===== src/rtl/dma_pkg.sv =====
// Shared types and constants for the transmit-side DMA stream source.
package dma_pkg;
  typedef enum logic [1:0] {IDLE, ISSUE, DRAIN, DONE} dma_src_state_t;
  localparam int unsigned DMA_WORD_BYTES = 4;
endpackage


===== src/rtl/dma_rd_fifo.sv =====
// Read-response FIFO; head is driven from storage registers, so a push is visible the next cycle.
// Push and pop in the same cycle are accepted even when full; pop on empty is ignored.
module dma_rd_fifo #(
  parameter int DATA_W     = 32,
  parameter int FIFO_DEPTH = 4
) (
  input  logic                          clk,
  input  logic                          rst,
  input  logic                          push_i,
  input  logic [DATA_W-1:0]             push_dat_i,
  input  logic                          pop_i,
  output logic                          full_o,
  output logic                          empty_o,
  output logic [$clog2(FIFO_DEPTH):0]   count_o,
  output logic [DATA_W-1:0]             head_o
);
  localparam int AW = $clog2(FIFO_DEPTH);
  localparam int CW = AW + 1;

  logic [DATA_W-1:0] mem_q [FIFO_DEPTH];
  logic [AW-1:0]     wr_q, rd_q;
  logic [CW-1:0]     cnt_q;
  logic              do_push, do_pop;

  assign empty_o = (cnt_q == '0);
  assign full_o  = (cnt_q == CW'(FIFO_DEPTH));
  assign do_pop  = pop_i && !empty_o;
  assign do_push = push_i && (!full_o || do_pop);
  assign count_o = cnt_q;
  assign head_o  = mem_q[rd_q];

  always_ff @(posedge clk or posedge rst) begin
    if (rst) begin
      wr_q  <= '0;
      rd_q  <= '0;
      cnt_q <= '0;
      for (int i = 0; i < FIFO_DEPTH; i++) mem_q[i] <= '0;
    end else begin
      if (do_push) begin
        mem_q[wr_q] <= push_dat_i;
        wr_q        <= wr_q + AW'(1);
      end
      if (do_pop) rd_q <= rd_q + AW'(1);
      cnt_q <= cnt_q + CW'(do_push) - CW'(do_pop);
    end
  end
endmodule


===== src/rtl/dma_stream_source.sv =====
// DMA source: reads i_len words from memory and streams them out; first word 3 cycles after start at 1-cycle memory latency.
// Requests are only issued when the response FIFO has room for their data, so downstream stalls throttle memory reads.
module dma_stream_source
  import dma_pkg::*;
#(
  parameter int DATA_W     = 32,
  parameter int ADDR_W     = 32,
  parameter int LEN_W      = 16,
  parameter int FIFO_DEPTH = 4
) (
  input  logic              clk,
  input  logic              rst,
  input  logic              i_start,
  input  logic [ADDR_W-1:0] i_src_addr,
  input  logic [LEN_W-1:0]  i_len,
  output logic              o_busy,
  output logic              o_done,
  output logic              o_mem_req,
  output logic [ADDR_W-1:0] o_mem_addr,
  input  logic              i_mem_gnt,
  input  logic              i_mem_rvalid,
  input  logic [DATA_W-1:0] i_mem_rdata,
  output logic [DATA_W-1:0] o_data,
  output logic              o_valid,
  output logic              o_last,
  input  logic              i_ready
);
  localparam int CW = $clog2(FIFO_DEPTH) + 1;
  localparam int SW = CW + 1;

  dma_src_state_t    state_q, state_d;
  logic [ADDR_W-1:0] addr_q, addr_d;
  logic [LEN_W-1:0]  len_q, len_d, issued_q, issued_d, popped_q, popped_d, len_last;
  logic [CW-1:0]     outst_q, outst_d, fifo_cnt;
  logic [SW-1:0]     credit_use;
  logic              fifo_full, fifo_empty, pop, push, gnt_acc, credit_ok;

  assign pop      = o_valid && i_ready;
  assign push     = i_mem_rvalid && (outst_q != '0) && (!fifo_full || pop);
  assign gnt_acc  = o_mem_req && i_mem_gnt;
  assign len_last = len_q - LEN_W'(1);

  // A word being popped this cycle frees its slot in time for a new request.
  assign credit_use = SW'(outst_q) + SW'(fifo_cnt) - SW'(pop);
  assign credit_ok  = credit_use < SW'(FIFO_DEPTH);

  dma_rd_fifo #(.DATA_W(DATA_W), .FIFO_DEPTH(FIFO_DEPTH)) u_fifo (
    .clk        (clk),
    .rst        (rst),
    .push_i     (push),
    .push_dat_i (i_mem_rdata),
    .pop_i      (pop),
    .full_o     (fifo_full),
    .empty_o    (fifo_empty),
    .count_o    (fifo_cnt),
    .head_o     (o_data)
  );

  assign o_valid    = !fifo_empty;
  assign o_last     = o_valid && (popped_q == len_last);
  assign o_mem_addr = addr_q;

  always_ff @(posedge clk or posedge rst) begin
    if (rst) state_q <= IDLE;
    else     state_q <= state_d;
  end

  always_comb begin
    state_d = state_q;
    case (state_q)
      IDLE:    if (i_start) state_d = (i_len == '0) ? DONE : ISSUE;
      ISSUE:   if (gnt_acc && issued_q == len_last) state_d = DRAIN;
      DRAIN:   if (pop && popped_q == len_last) state_d = DONE;
      DONE:    state_d = IDLE;
      default: state_d = IDLE;
    endcase
  end

  always_comb begin
    o_busy    = (state_q != IDLE);
    o_done    = (state_q == DONE);
    o_mem_req = (state_q == ISSUE) && credit_ok;
  end

  always_comb begin
    addr_d   = addr_q;
    len_d    = len_q;
    issued_d = issued_q;
    popped_d = popped_q;
    outst_d  = outst_q + CW'(gnt_acc) - CW'(push);
    if (state_q == IDLE && i_start) begin
      addr_d   = i_src_addr & ~ADDR_W'(DMA_WORD_BYTES - 1);
      len_d    = i_len;
      issued_d = '0;
      popped_d = '0;
      outst_d  = '0;
    end else begin
      if (gnt_acc) begin
        issued_d = issued_q + LEN_W'(1);
        addr_d   = addr_q + ADDR_W'(DMA_WORD_BYTES);
      end
      if (pop) popped_d = popped_q + LEN_W'(1);
    end
  end

  always_ff @(posedge clk or posedge rst) begin
    if (rst) begin
      addr_q   <= '0;
      len_q    <= '0;
      issued_q <= '0;
      popped_q <= '0;
      outst_q  <= '0;
    end else begin
      addr_q   <= addr_d;
      len_q    <= len_d;
      issued_q <= issued_d;
      popped_q <= popped_d;
      outst_q  <= outst_d;
    end
  end
endmodule

===== config.mk =====
export PLATFORM = ihp-sg13g2
export DESIGN_NAME = dma_stream_source
export DESIGN_NICKNAME = d
export VERILOG_FILES = /design/src/rtl/dma_pkg.sv /design/src/rtl/dma_rd_fifo.sv /design/src/rtl/dma_stream_source.sv
export SDC_FILE = /design/constraint.sdc
export NUM_CORES = 1
export LEC_CHECK = 0
export BUFFER_PORTS_ARGS = -buffer_cell sg13g2_buf_2
export CORE_MARGIN = 20
export CORE_UTILIZATION = 58
export DETAILED_ROUTE_END_ITERATION = 12
export PLACE_DENSITY = 0.82
export SLEW_MARGIN = 0
export SYNTH_ARGS = -nofsm -noshare
export SYNTH_HDL_FRONTEND = slang
export SYNTH_SLANG_ARGS = --single-unit

===== constraint.sdc =====
create_clock -name clk -period 5.89 [get_ports clk]
set_input_delay 1.178 -clock clk [delete_from_list [all_inputs] [get_ports clk]]
set_output_delay 1.178 -clock clk [all_outputs]
set_load 0.005 [all_outputs]

==> results.md, run 1 <==
- Worst-Margin Slew: roughly 440 ps
- Well-Tap Cells: 0
- Antenna violations before repair: 0
- Post-CTS setup buffer count: 0
- H-tree depth: 2
- Hold Fails Final Rpt: 0
- WL per Instance: 31.3 um
- Grt total ovfl: 0
- Pre-CTS setup slack: between 2000 and 3000 ps
- Period utilization: 55.9%
- Remaining design rule violation count: 0
- Fmax: slightly above 300 MHz
- Worst-path clk slew: 30 ps
- # port buffers: 150
- Most frequent CP cell: nor3_2
- Die H: 230 um
- Layout Nets: 1,294
- Placed Area: ~22,000 um^2
- Sw Share: between 20 and 25%
- Ant diodes: 0
- Final setup viols: 0
- Hold WC Path Type: flop to flop
- Pwr dens: roughly 240 nW/um^2
- DR pass1 iterations: 5
- Top layer in use: Metal5
- Clock power share: 20.9%
- Proportion of layout cells with a drive suffix above 1: between 10% and 20%
- Largest net degree at the start of global routing: 9
- Final Max Slew Viols: 0
- CP Max Fanout: 8
- Root buf cell: buf_8
- Hold Worst Slack: 309 ps
- Leakage Power: 909 nW
- Pins over their fanout limit: 0
- Buffer depth of the longest clock path: 3
- Length of routed wiring on Metal2: 19,700 um
- RSZ-0062 raised after global routing: false
- Ports: 155
- Metal4 WL: a little under 900 um
- Gate power share: 25.7%
- CP Buf/Inv Count: 1
- Post-Syn Area: 20,900 um^2
- Min cycle time layout: 3290 ps
- Post-CTS sizing: 0
- Flops & latches, synth: 218
- Die ar.: 52,700 um^2
- CP startpoint kind: flop
- Num CTS Buffers: 33
- First DRT Iteration DRCs: 375
- DR vias: 8,115
- Max-capacitance violation count: 0
- Worst-skew pair later-pin latency: 300 ps
- NetSw: about 1.3 mW
- HPWL after DPL: roughly 29,000 um
- Layout area overhead: 11.8%
- Worst clock skew: 7.14 ps
- Placeable Area: 35,000 um^2
- Via density: 6.72
- Final worst slack: around 2600 ps
- Slowest stage delay, CP: roughly 360 ps
- Cells after Synth: 1,029
- Vias in the first global route: 8,488
- Status: finished, final reports clean
- Cell Rows: 49
- Internal Power: 4.42 mW
- Die width: 230 um
- Endpoint type of the worst setup path: primary output
- Final TNS setup: 0 ps
- CP Cell Sequence: nor3_2 > nand4_1 > nor3_2 > mux2_2 > o21ai_1 > nand3_1 > nor3_1 > buf_2
- Tot GR Track Use: 9.39%
- Crit path max-delay family: simple AND/OR/NAND/NOR gates
- Post-DRT Antenna Nets: 0
- Design area: 23,300 um^2
- Hold-fix buffers, CTS: 0
- Register share of total power: 53.4%
- Sink Count: about 220
- Critical path class: flop to primary output
- YS warnings: 1
- Maximum vdd drop: 4.58 mV
- DR WL Metal3: 17,200 um
- Flop-to-flop setup slack: 3750 ps
- Synth unique cells: 38
- TritonCTS clock tree: built
- Max-slew headroom: between 80 and 90%
- Crit path required time: 4710 ps
- Drt total wl: approximately 38,000 um
- Final GP Congestion: ~0.58
- CP arrival: 2120 ps
- First-pass GRT wire length: around 59,000 um
- CP max stage cell: nand4_1
- Sequential cell area fraction in the yosys report: 51.2%
- Synthesized area per cell: 20.3 um^2
- Starting Density: about 60%
cells in the mapped netlist (all sizes together):
cell | number | area (um^2)
or2 | 7 | 63.5
buf | 94 | 962
xnor2 | 39 | 566
o21ai | 48 | 435
mux2 | 152 | 2760
inv | 39 | 212
a21oi | 34 | 314
and2 | 20 | 181
a22oi | 6 | 65.1
nand2 | 55 | 403
nor3 | 37 | 379
a221oi | 10 | 145
or4 | 5 | 72.6
a21o | 13 | 165
dfrbpq | 218 | 10700
and3 | 4 | 50.8
mux4 | 32 | 1220
tielo | 1 | 7.26
nand2b | 21 | 191
nand3 | 31 | 281
nor2b | 14 | 127
nand3b | 5 | 63.5
and4 | 15 | 218
nand4 | 23 | 250
nor4 | 13 | 174
or3 | 3 | 39.9
nor2 | 66 | 479
xor2 | 24 | 348
worst paths after layout:
path                                   start                end  depth (start not counted)
hold reg to reg               u_fifo.wr_q[0]     u_fifo.wr_q[0]                          1
hold / removal                u_fifo.wr_q[0]     u_fifo.wr_q[0]                          1
min in group asynchronous                rst  u_fifo.mem_q[122]                          2
max in group asynchronous                rst    u_fifo.mem_q[1]                          7
setup / recovery                    len_q[1]             o_last                          8
setup reg to reg           u_fifo.count_o[1]    u_fifo.mem_q[1]                          9
registers in the layout, indices dropped and copies added, names as in the netlist:
signal	count
outst_q	3
u_fifo.rd_q	2
issued_q	16
u_fifo.wr_q	2
len_q	16
o_mem_addr	30
u_fifo.mem_q	128
u_fifo.count_o	3
state_q	2
popped_q	16
worst register-to-register path: cells and delay by family, from the launching register on:
family                 cells  stage delay [ps]
DFF                        1              220
buffers and inverters      5              990
and+or+nand+nor            3              630
muxes                      1              180
layout make-up:
| class | instances | area, um^2 |
|---|---|---|
| Clock buffer | 34 | 1430 |
| Fill cell | 1531 | 11700 |
| Inverter | 39 | 212 |
| Multi-Input combinational cell | 677 | 9000 |
| Sequential cell | 218 | 10700 |
| Tie cell | 2 | 14.5 |
| Timing Repair Buffer | 237 | 1990 |
kinds of logic (layout without fill, tap and decap cells):
group | Yosys count | count (layout) | synth area share, %
flip-flops | 218 | 218 | 51.2
multiplexers | 184 | 184 | 19.1
other | 1 | 2 | 0.0348
XOR/XNOR | 63 | 63 | 4.38
buffers and inverters | 133 | 310 | 5.63
AO/OA/AOI/OAI | 111 | 111 | 5.39
AND/OR/NAND/NOR | 319 | 319 | 14.3
metrics by stage:
step	util, %	cells	power [mW]
2_1_floorplan	-	1030	4.08
3_3_place_gp	62.5	1173	4.44
3_5_place_dp	62.5	1173	4.49
4_1_cts	66.6	1207	5.69
5_1_grt	66.6	1207	5.90
6_report	66.6	1207	5.68
per-layer routing:
metal / vias up / track usage (%)
Metal2: 3787 / 22.8
Metal3: 150 / 15.4
Metal1: 4171 / -
Metal4: 7 / 0.201
Metal5: - / 0
power by group through the flow:
stage / sequential [mW] / combinational, mW / clock [mW]
2_1_floorplan: 2.95 / 1.12 / 0
3_3_place_gp: 3.02 / 1.42 / 0
3_5_place_dp: 3.04 / 1.45 / 0
4_1_cts: 3.03 / 1.47 / 1.20
5_1_grt: 3.08 / 1.58 / 1.25
6_report: 3.03 / 1.46 / 1.19
placed cells by master (no fill, tap or decap), types with 29 or more instances in the layout:
master	synthesis	final
nand3_1	31	31
xnor2_1	39	39
nand2_1	54	54
a21oi_1	33	33
buf_16	1	29
buf_1	50	87
dfrbpq_1	218	218
buf_2	23	150
mux2_1	149	149
nor2_1	66	66
nor3_1	31	31
mux4_1	32	32
o21ai_1	48	48
inv_1	39	39
(Power assumes the default switching activity.)
==> inputs of run 2 (changes only) <==
--- a/config.mk
+++ b/config.mk
@@ -5,11 +5,12 @@
 export SDC_FILE = /design/constraint.sdc
 export NUM_CORES = 1
 export LEC_CHECK = 0
+export ABC_AREA = 1
 export BUFFER_PORTS_ARGS = -buffer_cell sg13g2_buf_2
 export CORE_MARGIN = 20
-export CORE_UTILIZATION = 58
+export CORE_UTILIZATION = 52
 export DETAILED_ROUTE_END_ITERATION = 12
-export PLACE_DENSITY = 0.82
+export PLACE_DENSITY = 0.78
 export SLEW_MARGIN = 0
 export SYNTH_ARGS = -nofsm -noshare
 export SYNTH_HDL_FRONTEND = slang
==> constraint.sdc (replaced) <==
create_clock -name clk -period 3 [get_ports clk]
set_input_delay 0.6 -clock clk [delete_from_list [all_inputs] [get_ports clk]]
set_output_delay 0.6 -clock clk [all_outputs]
set_load 0.005 [all_outputs]
==> run 2 against run 1 <==
Against the previous run:
- first-iteration DRC count down 2.7%
- worst hold slack got worse by 25 ps
- via count increased by 12%
- power rose by 100%
- die area grew 3.9%
- critical path depth grew 8
- combinational power increased by 110%
- largest power group unchanged
- highest routed layer is now Metal4
==> results.md, run 2 <==
- Synth top cells by count: 284 x nand2_1, 218 x dfrbpq_1, 154 x o21ai_1
- Worst-Margin Slew: 304 ps (-131 ps)
- HP Start: u_fifo.wr_q[0]
- Ant diodes: 0 (unchanged)
- Worst r2r src: o_mem_addr[2]
- Slowest stage delay, CP: 200 ps (-160 ps)
- Via density: 5.99 (-11%)
- Final GP Congestion: 0.592 (+2.5%)
- Leakage Power: 996 nW (+9.6%)
- Flop-to-flop setup slack: 280 ps (-3470 ps)
- CP Max Fanout: 3 (-5)
- # port buffers: 150 (unchanged)
- Min cycle time layout: 2850 ps
- Die H: 234 um (+1.9%)
- Buffer depth of the longest clock path: 3 (unchanged)
- Post-DRT Antenna Nets: 0 (unchanged)
- Most flop-heavy register: u_fifo.mem_q
- CP max stage cell: dfrbpq_1
- Largest cells by area after synthesis: dfrbpq_1 55%, nand2_1 11%, o21ai_1 7.1%, a21oi_1 4.1%, xnor2_1 3.9%
- Hold endpoint: u_fifo.wr_q[0]
- Starting Density: 53.5% (-6.1 points)
- Metal4 Resource Use GR: 0% (-0.20 points)
- Final worst slack: 148 ps (-2450 ps)
- DR vias: 9,094 (+12%)
- CP arrival: 2250 ps (+130 ps)
- Post-Syn Area: 19,600 um^2 (-6.1%)
- Synthesized area per cell: 15.5 um^2 (-24%)
- Period utilization: 95.1%
- YS warnings: 1 (unchanged)
- Capturing point of the worst reg2reg path: o_mem_addr[31]
- CP startpoint kind: flop
- Synth unique cells: 25 (-34%)
- Post-synthesis compound-gate area fraction: 14.1% (+8.7 points)
- Placeable Area: 36,700 um^2 (+4.6%)
- Cell Rows: 50 (+2.0%)
- Worst hold path cell count: 1 (unchanged)
- Endpoint type of the worst setup path: primary output
- Number of flip-flops in the largest register: 128 (unchanged)
- Sink Count: 218 (unchanged)
- Max-slew headroom: 87.9% (+5.2 points)
- First DRT Iteration DRCs: 365 (-2.7%)
- Root buf cell: buf_8
- Fmax: 351 MHz
- Well-Tap Cells: 0 (unchanged)
- Critical path depth: 16 (+8)
- Final Max Slew Viols: 0 (unchanged)
- Pre-CTS setup slack: 68.4 ps (-2630 ps)
- Final setup viols: 0 (unchanged)
- Fin util: 62.5% (-4.1 points)
- Most common cell after layout, fill and taps aside: nand2_1
- Proportion of layout cells with a drive suffix above 1: 13.4% (-3.1 points)
- Worst-path clk slew: 30 ps (about the same)
- WL per Instance: 24.7 um (-21%)
- Die ar.: 54,800 um^2 (+3.9%)
- Maximum vdd drop: 8.43 mV (+84%)
- Flops & latches, synth: 218 (unchanged)
- Largest net degree at the start of global routing: 9 (unchanged)
- Post-synthesis xor/xnor area fraction: 4.45% (+0.061 points)
- HPWL after DPL: 29,200 um (+1.3%)
- Status: finished, final reports clean
- Most frequent CP cell: nor2_2
- Worst clock skew: 8.29 ps (+1.15 ps)
- TritonCTS clock tree: built
- CP Buf/Inv Count: 1 (unchanged)
- Hold-fix buffers, CTS: 0 (unchanged)
- Post-synth top area share: 54.5% (+3.3 points)
- R2R depth: 14 (+5)
- Layout Nets: 1,604 (+24%)
- Post-synthesis mux area share: 0.556% (-19 points)
- H-tree depth: 2 (unchanged)
- Num CTS Buffers: 33 (unchanged)
- Max-capacitance violation count: 0 (unchanged)
- Top FF cell, synth: dfrbpq_1
- Cells after Synth: 1,265 (+23%)
- Critical path class: flop to primary output
- GRT busiest layer: Metal2
- Largest family of logic cells by synthesized area: simple AND/OR/NAND/NOR gates
- Pwr dens: 498 nW/um^2 (+100%)
- Antenna violations before repair: 0 (unchanged)
- Drt total wl: 37,400 um (-0.99%)
- Hold WC Path Type: flop to flop
- DR pass1 iterations: 5 (unchanged)
- Hold Fails Final Rpt: 0 (unchanged)
- Metal3 GRT Util: 14.9% (-0.45 points)
- Ports: 155 (unchanged)
- Layout area overhead: 16.9%
- Crit path max-delay family: simple AND/OR/NAND/NOR gates
- Sequential cell area fraction in the yosys report: 54.5% (+3.3 points)
- Count leader, synth: nand2_1
- Pins over their fanout limit: 0 (unchanged)
- Simple-Gate Fraction of Synth Area: 20.4% (+6.1 points)
- Crit path required time: 2400 ps (-2310 ps)
- Commonest non-fill, non-tap cells in the layout: 282 x nand2_1, 218 x dfrbpq_1, 154 x o21ai_1, 154 x buf_2, 137 x buf_1
- Grt total ovfl: 0 (unchanged)
- Remaining design rule violation count: 0 (unchanged)
- Worst-skew pair later-pin latency: 310 ps (about the same)
- CP Cell Sequence: nor2_2 > nand3_1 > nand2b_1 > nand2b_2 > nor2_2 > nand3_1 > nor2_2 > nand2_2 > nor2_2 > nand2_2 > xnor2_1 > xor2_1 > nor3_1 > and3_1 > and2_1 > buf_2
- Vias in the first global route: 9,370 (+10%)
- Tot GR Track Use: 8.83% (-0.56 points)
- Die width: 234 um (+1.9%)
- Largest area contributor in the netlist: dfrbpq_1
- First-pass GRT wire length: 58,800 um (about the same)
- Metal2 Use GR: 21.0% (-1.7 points)
- Design Power: 11.4 mW (+100%)
run 2: changes by cell type after synthesis, moves of 16 or more:
| cell | delta |
|---|---|
| mux2_1 | -143 |
| buf_2 | -23 |
| inv_1 | +76 |
| nand2_1 | +230 |
| xor2_1 | -16 |
| a21oi_1 | +55 |
| buf_1 | +23 |
| o21ai_1 | +106 |
| a22oi_1 | +31 |
| nand3_1 | +23 |
| mux4_1 | -32 |
run 2: how the worst max path moves through the flow:
stage / from / to / slack (ps)
2_1_floorplan: rst / issued_q[0] / 320
3_3_place_gp: len_q[1] / o_last / 230
3_5_place_dp: len_q[1] / o_last / 70
4_1_cts: len_q[1] / o_last / 20
5_1_grt: len_q[1] / o_last / -30
6_report: len_q[1] / o_last / 150
run 2: kinds of logic (layout without fill, tap and decap cells):
group	after synthesis	count (layout)
flip-flops	218	218
other	1	2
AO/OA/AOI/OAI	290	290
XOR/XNOR	60	60
multiplexers	6	6
AND/OR/NAND/NOR	501	501
buffers and inverters	189	440
run 2: power breakdown:
group          total, mW  internal (mW)  switching (mW)
Sequential          6.07           5.57           0.496
Clock               2.33           1.52           0.816
Combinational       3.01           1.28            1.74
Total               11.4           8.36            3.05
run 2: routing by layer:
| metal | wire (um) | share of wire, % |
|---|---|---|
| Metal2 | 19100 | 51 |
| Metal3 | 17700 | 47 |
| Metal4 | 694 | 1.9 |
| Metal5 | 0 | 0 |
run 2: repair_timing:
action | CTS | global route
setup buffers | 3 | 6
endpoints found under the setup margin | 1 | 1
gates resized for setup | 4 | 4
pin swaps | 3 | 6
run 2: final cells by class:
type                    instances  area [um^2]
flip-flops and latches        218        10700
fillers                      1886        13700
inverters                     115          628
clock buffers                  34         1430
repair buffers                291         2390
multi-input cells             857         7760
tie cells                       2         14.5
run 2: per-stage QoR:
| stage | hold slack [ps] | instances | instance area (um^2) | TNS [ps] |
|---|---|---|---|---|
| 2_1_floorplan | 260 | 1266 | 19600 | 0 |
| 3_3_place_gp | 271 | 1474 | 21400 | 0 |
| 3_5_place_dp | 279 | 1474 | 21400 | 0 |
| 4_1_cts | 289 | 1511 | 22900 | 0 |
| 5_1_grt | 301 | 1517 | 22900 | -33.9 |
| 6_report | 284 | 1517 | 22900 | 0 |
run 2: worst reg2reg max path, delay by kind of cell, from the launching register on:
| family | cells | stage delay (ps) |
|---|---|---|
| flip-flops | 1 | 250 |
| AND/OR/NAND/NOR | 14 | 2350 |
==> inputs of run 3 (changes only) <==
--- a/config.mk
+++ b/config.mk
@@ -11,6 +11,7 @@
 export CORE_UTILIZATION = 52
 export DETAILED_ROUTE_END_ITERATION = 12
 export PLACE_DENSITY = 0.78
+export REMOVE_ABC_BUFFERS = 1
 export SLEW_MARGIN = 0
 export SYNTH_ARGS = -nofsm -noshare
 export SYNTH_HDL_FRONTEND = slang
==> run 3 against run 2 <==
Against the previous run:
- via count grew 3.0%
- count of clock-buffer cells in the layout did not move
- core utilization about the same
- power is 0.19% higher
- combinational power hardly changed
- fmax down 0.50%
- global-route usage rose by 0.31 points
- register-to-register slack hardly changed
- cell count decreased by 0.26%
- worst setup slack got worse by 14 ps
- final area is essentially flat
- sequential cell count did not move
- largest cell class unchanged
- largest power group unchanged
==> results.md, run 3 (synthesized netlist as in run 2, its figures left out) <==
- Commonest non-fill, non-tap cells in the layout: 282 x nand2_1, 218 x dfrbpq_1, 154 x o21ai_1
- Max-slew headroom: 87.5% (-0.36 points)
- Leakage Power: 999 nW (+0.33%)
- CP Cell Sequence: nor2_2 > nand3_1 > nand2b_1 > nand2b_2 > nor2_2 > nand3_1 > nor2_2 > nand2_2 > nor2_2 > nand2_2 > nor2_2 > nand2_1 > xnor2_1 > xnor2_1 > and3_2 > and2_1 > buf_2
- Remaining design rule violation count: 0 (unchanged)
- Pins over their fanout limit: 0 (unchanged)
- Antenna violations before repair: 0 (unchanged)
- Number of flip-flops in the largest register: 128 (unchanged)
- Endpoint type of the worst setup path: primary output
- Design area: 22,900 um^2 (about the same)
- Final TNS setup: 0 ps (unchanged)
- Post-DRT Antenna Nets: 0 (unchanged)
- Hold WC Path Type: flop to flop
- Register share of total power: 53.0% (about the same)
- Cell Rows: 50 (unchanged)
- Fin util: 62.5% (about the same)
- Well-Tap Cells: 0 (unchanged)
- Via density: 6.19 (+3.3%)
- Drt total wl: 38,400 um (+2.7%)
- R2R depth: 14 (unchanged)
- Most common cell after layout, fill and taps aside: nand2_1
- CP Max Fanout: 3 (unchanged)
- Buffer depth of the longest clock path: 3 (unchanged)
- TritonCTS clock tree: built
- CP arrival: 2270 ps (+20 ps)
- # port buffers: 150 (unchanged)
- Placed Area: 21,400 um^2 (about the same)
- WL per Instance: 25.4 um (+3.0%)
- Final Max Slew Viols: 0 (unchanged)
- Most frequent CP cell: nor2_2
- Worst-path clk slew: 30 ps (about the same)
- Starting Density: 53.5% (unchanged)
- Placeable Area: 36,700 um^2 (unchanged)
- Ports: 155 (unchanged)
- Hold Fails Final Rpt: 0 (unchanged)
- RSZ-0062 raised after global routing: true
- Layout area overhead: 16.9% (about the same)
- Crit path required time: 2400 ps (about the same)
- Critical path class: flop to primary output
- Fin cells: 1,513 (-0.26%)
- Critical path depth: 17 (+1)
- Ant diodes: 0 (unchanged)
- Cell Count Post-Placement: 1,473 (-0.068%)
- Design Power: 11.4 mW (+0.19%)
- Final GP Congestion: 0.580 (-2.0%)
- Vias in the first global route: 9,360 (-0.11%)
- Worst-skew pair later-pin latency: 300 ps (about the same)
- Worst-Margin Slew: 314 ps (+9.13 ps)
- H-tree depth: 2 (unchanged)
- Worst hold path cell count: 1 (unchanged)
- Min cycle time layout: 2870 ps (+14.3 ps)
- Grt total ovfl: 0 (unchanged)
- Status: finished, final reports clean
- Pwr dens: 500 nW/um^2 (+0.26%)
- CP startpoint kind: flop
- Num CTS Buffers: 33 (unchanged)
- Clock power share: 20.5% (about the same)
- Root buf cell: buf_8
- CP Buf/Inv Count: 1 (unchanged)
- First DRT Iteration DRCs: 437 (+20%)
- Proportion of layout cells with a drive suffix above 1: 13.4% (+0.035 points)
- Max-capacitance violation count: 0 (unchanged)
- DR vias: 9,368 (+3.0%)
- Crit path max-delay family: simple AND/OR/NAND/NOR gates
- Period utilization: 95.5% (+0.48 points)
- Die H: 234 um (unchanged)
- CP max stage cell: dfrbpq_1
- Final worst slack: 134 ps (-14.3 ps)
- Fmax: 349 MHz (-0.50%)
- DR pass1 iterations: 4 (-1)
- Internal Power: 8.36 mW (about the same)
- Die width: 234 um (unchanged)
- HPWL after DPL: 29,500 um (+1.0%)
- Die ar.: 54,800 um^2 (unchanged)
- First-pass GRT wire length: 61,100 um (+3.8%)
- Layout Nets: 1,600 (-0.25%)
- Maximum vdd drop: 14.2 mV (+68%)
- Tot GR Track Use: 9.15% (+0.31 points)
- NetSw: 3.08 mW (+0.83%)
- Sink Count: 218 (unchanged)
- Largest net degree at the start of global routing: 9 (unchanged)
- Pre-CTS setup slack: 93.0 ps (+24.7 ps)
- Slowest stage delay, CP: 200 ps (about the same)
- Sw Share: 26.9% (+0.17 points)
- Hold Worst Slack: 280 ps (-4.27 ps)
- Final setup viols: 0 (unchanged)
- Gate power share: 26.6% (+0.2 points)
- Most flop-heavy register: u_fifo.mem_q
- Worst clock skew: 8.44 ps (+0.153 ps)
[run 3: changes by cell type in the layout (fill, tap and decap cells not counted), sizes merged]
cell | previous run | this run
buf | 325 | 321
[run 3: area by class of cell]
| cell class | count | area [um^2] |
|---|---|---|
| repair buffers | 287 | 2380 |
| clock buffers | 34 | 1430 |
| flip-flops and latches | 218 | 10700 |
| fillers | 1881 | 13800 |
| multi-input cells | 857 | 7760 |
| inverters | 115 | 626 |
| tie cells | 2 | 14.5 |
[run 3: layer usage]
metal | global-route usage, % | wire length (um) | part of all wire, %
Metal5 | 0 | 0 | 0
Metal4 | 0 | 860 | 2.2
Metal3 | 14.8 | 17700 | 46
Metal2 | 22.6 | 19900 | 52
[run 3: power groups by stage]
| stage | Sequential [mW] | Clock, mW | Combinational (mW) |
|---|---|---|---|
| after global placement | 6.04 | 0 | 2.92 |
| final | 6.06 | 2.34 | 3.04 |
| after CTS | 6.05 | 2.36 | 3.05 |
| after detailed placement | 6.07 | 0 | 3.02 |
| after global routing | 6.15 | 2.45 | 3.44 |
| after floorplan | 6.06 | 0 | 1.82 |
[run 3: repair_timing]
| item | in CTS | in global routing |
|---|---|---|
| gates cloned | 0 | 0 |
| gates resized for setup | 5 | 4 |
| endpoints found under the setup margin | 1 | 3 |
| hold buffers | 0 | 0 |
| pin swaps | 3 | 3 |
| setup buffers | 3 | 3 |
[run 3: path summary, 6_finish.rpt]
path | slack (ps) | endpoint | from
max | 130 | o_last | len_q[1]
min | 280 | u_fifo.wr_q[0] | u_fifo.wr_q[0]
max reg2reg | 280 | o_mem_addr[31] | o_mem_addr[2]
min reg2reg | 280 | u_fifo.wr_q[0] | u_fifo.wr_q[0]
max in group asynchronous | 1560 | len_q[6] | rst
min in group asynchronous | 680 | o_mem_addr[18] | rst
